## config.mk

```make
export PLATFORM = ihp-sg13g2
export DESIGN_NAME = mem_bus_arbiter
export DESIGN_NICKNAME = d
export VERILOG_FILES = /design/src/rtl/mips_bus_pkg.sv /design/src/rtl/arb_starve_counter.sv /design/src/rtl/mem_bus_arbiter.sv
export SDC_FILE = /design/constraint.sdc
export NUM_CORES = 1
export LEC_CHECK = 0
export BUFFER_PORTS_ARGS = -buffer_cell sg13g2_buf_4
export CAP_MARGIN = 20
export CORE_MARGIN = 22
export CORE_UTILIZATION = 38
export DETAILED_ROUTE_END_ITERATION = 7
export GPL_TIMING_DRIVEN = 0
export PLACE_DENSITY = 0.72
export SKIP_LAST_GASP = 1
export SLEW_MARGIN = 10
export SYNTH_ARGS = -nofsm -noshare
export SYNTH_HDL_FRONTEND = slang
export SYNTH_SLANG_ARGS = --single-unit
export TNS_END_PERCENT = 1
```

## constraint.sdc

```tcl
create_clock -name clk -period 1.3 [get_ports clk]
set_clock_uncertainty 0.05 [all_clocks]
set_input_delay 0.065 -clock clk [delete_from_list [all_inputs] [get_ports clk]]
set_output_delay 0.065 -clock clk [all_outputs]
set_load 0.02 [all_outputs]
```

## src/rtl/mips_bus_pkg.sv

```systemverilog
// Shared types for the MIPS32 unified memory-port arbiter.
// Holds the arbiter state/owner enums, the default bus widths used by the
// core, and the fixed-priority pick function.
package mips_bus_pkg;

    localparam int MIPS_ADDR_W = 32;
    localparam int MIPS_DATA_W = 32;

    typedef enum logic [1:0] {
        IDLE  = 2'd0,
        ISSUE = 2'd1,
        WAIT  = 2'd2,
        RESP  = 2'd3
    } arb_state_t;

    typedef enum logic {
        OWN_I = 1'b0,
        OWN_D = 1'b1
    } owner_t;

    // D beats I unless the starvation guard forces an I win.
    function automatic owner_t arb_pick(input logic d_req, input logic force_i);
        return (d_req && !force_i) ? OWN_D : OWN_I;
    endfunction

endpackage

```

## src/rtl/arb_starve_counter.sv

```systemverilog
// Starvation guard for the fetch requester: counts consecutive D grants made
// while i_req is pending and raises force_i once MAX_WAIT is reached.
// Only instantiated when ARB_STARVE_GUARD_EN is defined.
module arb_starve_counter #(
    parameter int MAX_WAIT = 4
) (
    input  logic clk,
    input  logic rst,
    input  logic i_req,
    input  logic d_win,
    input  logic i_win,
    output logic force_i
);

    localparam int CNT_W = $clog2(MAX_WAIT + 1);
    localparam logic [CNT_W-1:0] CNT_MAX = CNT_W'(MAX_WAIT);

    logic [CNT_W-1:0] count;

    // Count D wins against a waiting I; any I win or a dropped i_req restarts it.
    always_ff @(posedge clk) begin
        if (rst) begin
            count <= '0;
        end else if (i_win || !i_req) begin
            count <= '0;
        end else if (d_win && (count != CNT_MAX)) begin
            count <= count + 1'b1;
        end
    end

    assign force_i = i_req && (count == CNT_MAX);

endmodule

```

## src/rtl/mem_bus_arbiter.sv

```systemverilog
// Arbiter sharing the single unified memory port between instruction fetch (I)
// and load/store (D). One transaction outstanding at a time, sequenced by a
// 4-state FSM (IDLE/ISSUE/WAIT/RESP). All outputs are registered.
// Optional feature macro: ARB_STARVE_GUARD_EN (fetch starvation guard).
//
// Handshakes: a requester raises *_req with stable fields and holds it until
// it sees its one-cycle *_gnt; requests are only sampled in IDLE. Towards
// memory, m_req and its fields stay stable until m_ack is seen; read data
// arrives later as a single m_rvalid beat. Responses to requesters are a
// single *_rvalid pulse with no back-pressure.
module mem_bus_arbiter
    import mips_bus_pkg::*;
#(
    parameter int ADDR_W   = MIPS_ADDR_W,
    parameter int DATA_W   = MIPS_DATA_W,
    parameter int MAX_WAIT = 4
) (
    input  logic                clk,
    input  logic                rst,
    input  logic                i_req,
    input  logic [ADDR_W-1:0]   i_addr,
    output logic                i_gnt,
    output logic                i_rvalid,
    output logic [DATA_W-1:0]   i_rdata,
    input  logic                d_req,
    input  logic                d_we,
    input  logic [DATA_W/8-1:0] d_be,
    input  logic [ADDR_W-1:0]   d_addr,
    input  logic [DATA_W-1:0]   d_wdata,
    output logic                d_gnt,
    output logic                d_rvalid,
    output logic [DATA_W-1:0]   d_rdata,
    output logic                m_req,
    output logic                m_we,
    output logic [DATA_W/8-1:0] m_be,
    output logic [ADDR_W-1:0]   m_addr,
    output logic [DATA_W-1:0]   m_wdata,
    input  logic                m_ack,
    input  logic                m_rvalid,
    input  logic [DATA_W-1:0]   m_rdata,
    output logic                busy
);

    if (MAX_WAIT < 1) begin : g_bad_max_wait
        $error("mem_bus_arbiter: MAX_WAIT must be at least 1");
    end

    // FSM state and transaction owner; state is the name checkers bind to.
    arb_state_t state;
    owner_t     owner;

    logic   any_req;
    logic   force_i;
    owner_t win;

    assign any_req = i_req || d_req;
    assign win     = arb_pick(d_req, force_i);

`ifdef ARB_STARVE_GUARD_EN
    logic d_win;
    logic i_win;

    assign d_win = (state == IDLE) && any_req && (win == OWN_D);
    assign i_win = (state == IDLE) && any_req && (win == OWN_I);

    arb_starve_counter #(
        .MAX_WAIT (MAX_WAIT)
    ) u_starve (
        .clk     (clk),
        .rst     (rst),
        .i_req   (i_req),
        .d_win   (d_win),
        .i_win   (i_win),
        .force_i (force_i)
    );
`else
    assign force_i = 1'b0;
`endif

    // Transaction sequencer: arbitrate in IDLE, hold the memory request in
    // ISSUE until acked, collect read data in WAIT, signal store completion
    // in RESP. Pulse outputs default low every cycle.
    always_ff @(posedge clk) begin
        if (rst) begin
            state    <= IDLE;
            owner    <= OWN_I;
            i_gnt    <= 1'b0;
            i_rvalid <= 1'b0;
            i_rdata  <= '0;
            d_gnt    <= 1'b0;
            d_rvalid <= 1'b0;
            d_rdata  <= '0;
            m_req    <= 1'b0;
            m_we     <= 1'b0;
            m_be     <= '0;
            m_addr   <= '0;
            m_wdata  <= '0;
            busy     <= 1'b0;
        end else begin
            i_gnt    <= 1'b0;
            d_gnt    <= 1'b0;
            i_rvalid <= 1'b0;
            d_rvalid <= 1'b0;
            case (state)
                IDLE: begin
                    if (any_req) begin
                        owner <= win;
                        m_req <= 1'b1;
                        busy  <= 1'b1;
                        state <= ISSUE;
                        if (win == OWN_D) begin
                            d_gnt   <= 1'b1;
                            m_we    <= d_we;
                            m_be    <= d_be;
                            m_addr  <= d_addr;
                            m_wdata <= d_wdata;
                        end else begin
                            // Fetches are always full-word reads.
                            i_gnt   <= 1'b1;
                            m_we    <= 1'b0;
                            m_be    <= '1;
                            m_addr  <= i_addr;
                            m_wdata <= '0;
                        end
                    end
                end
                ISSUE: begin
                    if (m_ack) begin
                        m_req <= 1'b0;
                        if (m_we) begin
                            // Store completion is raised on entry so it is
                            // visible during the RESP cycle itself.
                            d_rvalid <= 1'b1;
                            d_rdata  <= '0;
                            state    <= RESP;
                        end else begin
                            state <= WAIT;
                        end
                    end
                end
                WAIT: begin
                    if (m_rvalid) begin
                        if (owner == OWN_D) begin
                            d_rvalid <= 1'b1;
                            d_rdata  <= m_rdata;
                        end else begin
                            i_rvalid <= 1'b1;
                            i_rdata  <= m_rdata;
                        end
                        busy  <= 1'b0;
                        state <= IDLE;
                    end
                end
                RESP: begin
                    busy  <= 1'b0;
                    state <= IDLE;
                end
                default: begin
                    busy  <= 1'b0;
                    state <= IDLE;
                end
            endcase
        end
    end

    // Memory protocol violations: responses outside the phase expecting them.
    a_rvalid_in_wait: assert property (@(posedge clk) disable iff (rst)
        m_rvalid |-> (state == WAIT));
    a_ack_in_issue: assert property (@(posedge clk) disable iff (rst)
        m_ack |-> (state == ISSUE));

endmodule

```

### Word-level counts from Yosys, hierarchy flattened

Index checks and enable logic that the tools add are counted.

| storage, ports and cells | value |
|---|---|
| flip-flop bits (word level) | 142 |
| input port bits | 139 |
| word-level logic and storage cells | 68 |

| cells by class | value |
|---|---|
| equality and inequality tests | 8 |
| muxes and demuxes | 28 |
| bitwise operators | 5 |
| reductions and logical operators | 13 |

Operator list:

| kind | number |
|---|---|
| two-way mux 32 bit | 6 |
| case mux 32 bit (2 select lines) | 1 |
| two-way mux 1 bit | 13 |
| AND reduction 3 bit | 4 |
| != test 2 bit (second input constant) | 5 |
| case mux 2 bit (4 select lines) | 1 |
| two-way mux 2 bit | 3 |
| OR reduction 3 bit | 2 |
| NOT 1 bit | 5 |
| AND reduction 5 bit | 1 |
| equality test 2 bit (second input constant) | 2 |
| two-way mux 4 bit | 1 |
| case mux 1 bit (2 select lines) | 2 |
| nonzero test 2 bit | 2 |
| case mux 1 bit (3 select lines) | 1 |
| nonzero test 3 bit | 1 |
| equality test 2 x 1 -> 1 bit (second input constant) | 1 |
| logical NOT 2 bit | 1 |
| AND reduction 2 bit | 1 |
| logical OR 1 bit | 1 |

### Depth between registers and ports, before layout

Gate-level depths: netlist of the first run.

| logic depth | value |
|---|---|
| word-level depth | 3 |
| gate-level depth with buffers | 7 |
| gate-level depth less buffers | 3 |

### Least setup slack after synthesis of the first run

No wires, ideal clock.

| timing path | value |
|---|---|
| path type | reg-to-reg |
| start point | register state[1] |
| end point | register m_wdata[10] |
| library setup time | 0.122 ns |
| arrival time | 0.821 ns |
| setup slack | 0.308 ns |
| stages on the path, launching flop included | 8 |
| clock period less this slack | 0.992 ns |
| cells stage by stage | dfrbpq_1 -> buf_8 -> or2_1 -> buf_8 -> o21ai_1 -> buf_8 -> buf_16 -> o21ai_1 |

| on the way | value |
|---|---|
| word-level cells in the longest chain between the ends | 2 |

Ends and longest elaborated chain:

| item | RTL line | RTL |
|---|---|---|
| start, declared | mem_bus_arbiter.sv:49 | `arb_state_t state;` |
| start signal, assigned | mem_bus_arbiter.sv:85 | `state <= IDLE;` |
| start signal, assigned | mem_bus_arbiter.sv:110 | `state <= ISSUE;` |
| start signal, assigned | mem_bus_arbiter.sv:135 | `state <= RESP;` |
| logical NOT 2 bit | mem_bus_arbiter.sv:104 | `case (state)` |
| AND reduction 2 bit (no line) | n/a |  |
| end signal, assigned | mem_bus_arbiter.sv:116 | `m_wdata <= d_wdata;` |
| end, declared | mem_bus_arbiter.sv:37 | `output logic [DATA_W-1:0] m_wdata,` |

Every way passes these cells.
A chain may end at the register's enable or synchronous reset.

### Worst setup path in the final report of the first run

| timing path | value |
|---|---|
| start point | register state[1] |
| end point | register d_rdata[24] |

| on the way | value |
|---|---|
| word-level cells in the longest chain between the ends | 3 |

Ends and longest elaborated chain:

| item | RTL line | RTL |
|---|---|---|
| equality test 2 bit or equality test 2 x 1 -> 1 bit (tied branches) | mem_bus_arbiter.sv:104 |  |
| != test 2 bit (no line) or nonzero test 2 bit (tied branches) | n/a |  |
| AND reduction 5 bit (no line) | n/a |  |
| end signal, assigned | mem_bus_arbiter.sv:145 | `d_rdata <= m_rdata;` |
| end, declared | mem_bus_arbiter.sv:32 | `output logic [DATA_W-1:0] d_rdata,` |

Several ways; a longest one is shown, not always the timed one.

==> flow_summary.json, run 1 <==
{
  "overflow": 0,
  "syn_avg_cell_area_um2": 18.7,
  "setup-violations-final": 16,
  "detail-route-antenna-nets": 0,
  "postRouteWirelength_mm": 41.4,
  "grt_util_all_layers_pct": 10.5,
  "htreeDepth": 5,
  "port_buffers": 274,
  "tap_cells": 0,
  "r2r_setup_slack_ns": -0.02,
  "required_ns": 1.51,
  "yosys.area.top_type_share_pct": 54.1,
  "critPathKind": "reg -> reg",
  "via_per_inst": 5.43,
  "powerDensity_nw_per_um2": 599,
  "grt_pass1_vias": 7928,
  "fin_ws_ns": -0.0191,
  "critPathCaptureType": "register",
  "netlist_area_um2": 12900,
  "antenna_found_initial": 0,
  "grt_max_degree": 17,
  "slowest_stage": "dfrbpq_1",
  "cts-root-buf": "buf_8",
  "fill_cells": 1489,
  "path_depth": 9,
  "layout.nets": 1504,
  "vias": 7478,
  "maxCapViolCount": 0,
  "hp-class": "in -> reg",
  "drt_drc_violations_left": 0,
  "period_needed_ns": 1.32,
  "r2r_cells": 9,
  "core_um2": 33300,
  "start_util_pct": 38.6,
  "grt_pass1_wl_mm": 60.8,
  "die_h_um": 228,
  "clkSlewWorstSetupHoldPaths_ns": 0.03,
  "die_area_um2": 51900,
  "critPathBufInv": 6,
  "worst-path-max-fanout": 8,
  "rows": 48,
  "dp.cells": 1173,
  "numCtsBuffers": 49,
  "vdd_drop_max_v": 0.00857,
  "multi_input_area_um2": 4730,
  "status": "complete, but fails checks",
  "critPathMaxStageDelay_ns": 0.18,
  "finalNonFillerCells": 1377,
  "yosysWarnings": 1,
  "tightest_slew_ns": 0.277,
  "ys_seq_area_share_pct": 54.1,
  "maxSlewViolCount": 0,
  "power_leakage_nw": 920,
  "min_path_cells": 4,
  "cp_top_family": "buffers and inverters",
  "final_util_pct": 67.3,
  "slew-limit-headroom_pct": 89.0,
  "drv_fanout": 1,
  "io-pin-count": 278,
  "area_growth_pct": 74.2,
  "drt-initial-drc-count": 390,
  "die_w_um": 228,
  "path_cells": "buf_8 -> buf_4 -> nor2b_2 -> buf_1 -> a22oi_1 -> buf_4 -> buf_8 -> buf_2 -> mux2_1",
  "synthCells": 687,
  "cts_tree": "done",
  "dp_hpwl_mm": 30.3,
  "cts_buffer_depth": 3,
  "post_drt_wl_per_cell_um": 30.1,
  "drive_gt1_share_pct": 29.7,
  "routabilityCongestion": 0.602,
  "hold_violations": 0,
  "rsz0062_at_grt": "true",
  "min_period_over_period_pct": 101,
  "drt_pass1_iterations": 4,
  "synth_top_cells_by_area": "dfrbpq_1, mux2_1, nand4_1, nor3_1, a21oi_1",
  "violations": "max-fanout violations, negative setup slack",
  "arrival_ns": 1.53,
  "clock_latency_ns": 0.37,
  "clock_sinks": 142,
  "synth_seq_cells": 142,
  "cp-start-kind": "register",
  "antennaDiodeCount": 0,
  "synth_cell_type_count": 26,
  "regArea_um2": 6960,
  "max_freq_mhz": 758,
  "synth_top_cell_by_area": "dfrbpq_1"
}
==> final cells by class <==
type                       instances  share of cell area [%]
buffer                            79                    4.45
clock buffer                      49                    6.72
clock inverter                    14                   0.340
inverter                          38                   0.932
multi-input combinational        427                    21.1
sequential                       142                    31.1
tie                              142                    4.60
timing repair buffer             486                    30.8
==> where the power goes <==
part | internal [W] | total [W] | switching [W]
Clock | 0.00368 | 0.00530 | 0.00162
Combinational | 0.00100 | 0.00184 | 0.000839
Sequential | 0.00619 | 0.00628 | 0.0000808
==> cell usage after synthesis <==
cell,n
mux2_1,64
buf_8,11
buf_16,3
a21oi_1,71
nand4_1,65
and2_1,2
nor2b_2,1
or2_1,2
dfrbpq_1,142
inv_1,37
inv_2,1
buf_4,7
nand3b_1,3
nand2_1,3
nor2_2,1
buf_1,26
nor3_1,76
nand3_1,1
o21ai_1,69
nor2b_1,33
a22oi_1,1
xnor2_1,1
and3_1,32
nor2_1,2
tiehi,1
buf_2,32
==> tightest hold or removal path: stages <==
cell and delay, ns:
buf_4 0.06, mux2_1 0.12, nor3_1 0.09, nor3_1 0.05
==> routing by layer <==
metal   wire (um)  up-vias  track usage, %
Metal3      17600      229            16.0
Metal4       1630        3           0.674
Metal5          4        -               0
Metal1          -     3794               -
Metal2      22200     3452            26.8
==> sequential cells by signal, summed over array words and instances, names as in the netlist, 2 cells and up <==
name and count:
m_be 4, state 2, m_addr 32, d_rdata 32
i_rdata 32, m_wdata 32
==> kinds of logic (layout without fill, tap and decap cells) <==
group / count (synthesis) / count (layout) / synth area share, %
other: 1 / 142 / 0.0565
buffers and inverters: 117 / 666 / 9.22
xor gates and xnor gates: 1 / 1 / 0.113
DFF: 142 / 142 / 54.1
and+or+nand+nor: 221 / 221 / 17.5
AOI/OAI and AO/OA: 141 / 141 / 9.97
muxes: 64 / 64 / 9.04
==> worst paths after layout <==
kind | start | to
min reg2reg | m_be[2] | m_be[2]
max | state[1] | d_rdata[24]
min | d_addr[23] | m_addr[23]
max reg2reg | state[1] | d_rdata[24]
==> timing repair <==
| item | CTS | global route |
|---|---|---|
| endpoints found under the hold margin | 136 | 0 |
| endpoints found under the setup margin | 109 | 110 |
| setup buffers | 0 | 3 |
| pin swaps | 0 | 9 |
| hold buffers | 138 | 0 |
| gates resized for setup | 17 | 28 |
==> placed cells by master, fill, tap and decap left out <==
master,instances
and3_1,32
buf_2,44
nor2_1,2
xnor2_1,1
o21ai_1,69
buf_1,74
nor3_2,4
dlygate4sd3_1,138
nor2_2,1
nand3_1,1
mux2_1,64
and2_1,2
a21oi_1,71
a22oi_1,1
dfrbpq_1,142
nand2_1,3
tiehi,142
buf_16,19
inv_2,1
buf_4,293
nor2b_1,33
nor2b_2,1
nor3_1,72
buf_8,46
inv_1,51
nand3b_1,3
or2_1,2
nand4_1,65
==> through the flow <==
| stage | setup TNS, ns | hold slack [ns] | instance area (um2) | power (W) | setup slack, ns |
|---|---|---|---|---|---|
| 3_5_place_dp | -23.36 | 0.189 | 18400 | 0.00779 | -0.315 |
| 3_3_place_gp | 0 | 0.185 | 17900 | 0.00770 | 0.243 |
| 5_1_grt | -0.626 | 0.0160 | 22400 | 0.0138 | -0.0783 |
| 4_1_cts | -3.19 | 0.000416 | 22200 | 0.0134 | -0.0841 |
| 2_1_floorplan | 0 | 0.120 | 13900 | 0.00702 | 0.308 |
| 6_report | -0.151 | 0.0119 | 22400 | 0.0134 | -0.0191 |
No activity file was read; power rests on OpenSTA's default activity.
==> run 2: changes to the inputs <==
==> constraint.sdc (replaced) <==
create_clock -name clk -period 1.36 [get_ports clk]
set_clock_uncertainty 0.05 [all_clocks]
set_input_delay 0.068 -clock clk [delete_from_list [all_inputs] [get_ports clk]]
set_output_delay 0.068 -clock clk [all_outputs]
set_load 0.02 [all_outputs]
==> run 2 against run 1 <==
The flow still finishes with violations (max-fanout violations, negative setup slack). Final cell count down 0.29%. Wire length down 0.21%. Critical path depth decreased by 1. Via count hardly changed. Critical path type unchanged. Global-route usage barely moved. Sequential share of layout area increased by 0.19 points.
==> flow_summary.json, run 2 (synthesis results as in run 1) <==
{
  "htreeDepth": 5,
  "critPathCaptureType": "register",
  "port_buffers": 274,
  "cp-start-kind": "register",
  "rsz0062_at_grt": "true",
  "max_freq_mhz": 729,
  "routabilityCongestion": 0.602,
  "grt_max_degree": 17,
  "detail-route-antenna-nets": 0,
  "antennaDiodeCount": 0,
  "die_h_um": 228,
  "vias": 7477,
  "clock_sinks": 142,
  "drt_pass1_iterations": 5,
  "pre_cts_ws_ns": -0.255,
  "metal3_usage_pct": 15.9,
  "cts_tree": "done",
  "tap_cells": 0,
  "required_ns": 1.57,
  "status": "complete, but fails checks",
  "gr-usage-metal2_pct": 26.9,
  "die_area_um2": 51900,
  "antenna_found_initial": 0,
  "via_per_inst": 5.45,
  "critPathMaxStageDelay_ns": 0.21,
  "grt_pass1_wl_mm": 60.6,
  "drv_fanout": 1,
  "io-pin-count": 278,
  "drt-initial-drc-count": 392,
  "overflow": 0,
  "tightest_slew_ns": 0.278,
  "crit_top_cell": "buf_8",
  "start_util_pct": 38.6,
  "path_cells": "buf_8 -> buf_2 -> nor2b_2 -> a22oi_1 -> buf_4 -> buf_8 -> buf_1 -> mux2_1",
  "final_common_cell": "buf_4",
  "period_needed_ns": 1.37,
  "area_growth_pct": 73.2,
  "hold_violations": 0,
  "core_um2": 33300,
  "grt_pass1_vias": 7895,
  "numCtsBuffers": 49,
  "cts-root-buf": "buf_8",
  "cts_buffer_depth": 3,
  "worst-path-max-fanout": 8,
  "rows": 48,
  "clkSlewWorstSetupHoldPaths_ns": 0.03,
  "grt_use_metal4_pct": 0.572,
  "powerDensity_nw_per_um2": 575,
  "critPathKind": "reg -> reg",
  "final.setup.tns_ns": -0.0571,
  "vdd_drop_max_v": 0.00817,
  "hp-class": "in -> reg",
  "final_util_pct": 66.9,
  "slowest_stage": "mux2_1",
  "clock_latency_ns": 0.37,
  "arrival_ns": 1.58,
  "drt_drc_violations_left": 0,
  "fin_ws_ns": -0.0113,
  "min_period_over_period_pct": 101,
  "dp_hpwl_mm": 30.3,
  "die_w_um": 228,
  "maxSlewViolCount": 0,
  "slew-limit-headroom_pct": 88.9,
  "layout.nets": 1500,
  "postRouteWirelength_mm": 41.3,
  "layout_common_cells": "buf_4, dfrbpq_1, tiehi",
  "grt_util_all_layers_pct": 10.5,
  "setup-violations-final": 9,
  "post_drt_wl_per_cell_um": 30.1,
  "busiest_layer": "Metal2",
  "power_leakage_nw": 924,
  "violations": "max-fanout violations, negative setup slack",
  "drive_gt1_share_pct": 29.4,
  "post-cts-setup-buffers": 0,
  "maxCapViolCount": 0
}
[run 2: cell count changes in the layout (fill, tap and decap cells not counted), sizes merged]
cell,before,now
dlygate4sd3,138,137
buf,476,473
[run 2: path summary, 6_finish.rpt]
kind / startpoint / end / slack (ns) / cells past startpoint
worst max-delay path: state[1] / d_rdata[24] / -0.01 / 8
worst min-delay path: i_addr[23] / m_addr[23] / 0.02 / 4
worst max register to register: state[1] / d_rdata[24] / -0.01 / 8
worst min register to register: m_addr[20] / m_addr[20] / 0.24 / 2
[run 2: final cells by class]
| cell class | count | area, um2 |
|---|---|---|
| clock buffer | 49 | 1500 |
| clock inverter | 14 | 76.2 |
| inverter | 38 | 209 |
| tie | 142 | 1030 |
| fill | 1509 | 11000 |
| timing repair buffer | 482 | 6790 |
| buffer | 79 | 976 |
| sequential | 142 | 6960 |
| multi-input combinational | 427 | 4720 |
[run 2: power breakdown]
part	switching, W	internal [W]
Sequential	0.0000771	0.00592
Clock	0.00155	0.00352
Combinational	0.000793	0.000936
[run 2: routing by layer]
metal,vias to the layer above,wire length [um]
Metal1,3786,-
Metal2,3447,21900
Metal3,242,17600
Metal4,2,1750
Metal5,-,18
[run 2: stage by stage]
stage	instance area (um2)	hold slack (ns)	cells	total power (W)
6_report	22300	0.0179	1373	0.0128
5_1_grt	22300	0.0172	1373	0.0132
4_1_cts	22200	0.00202	1373	0.0128
3_5_place_dp	18400	0.192	1173	0.00745
3_3_place_gp	17900	0.188	1102	0.00736
2_1_floorplan	13900	0.123	828	0.00671
[run 2: worst max-delay path: cells and delay by family, from the launching register on]
kind	cells	cell delay, ns
flip-flops	1	0.18
AND/OR/NAND/NOR	1	0.11
AO/OA/AOI/OAI	1	0.09
multiplexers	1	0.21
buffers and inverters	5	0.63
[run 2: repair_timing]
item / CTS / global route
hold endpoints to repair: 135 / 0
endpoints found under the setup margin: 98 / 104
hold buffers: 137 / 0
gates resized for setup: 13 / 15
pin swaps: 0 / 2
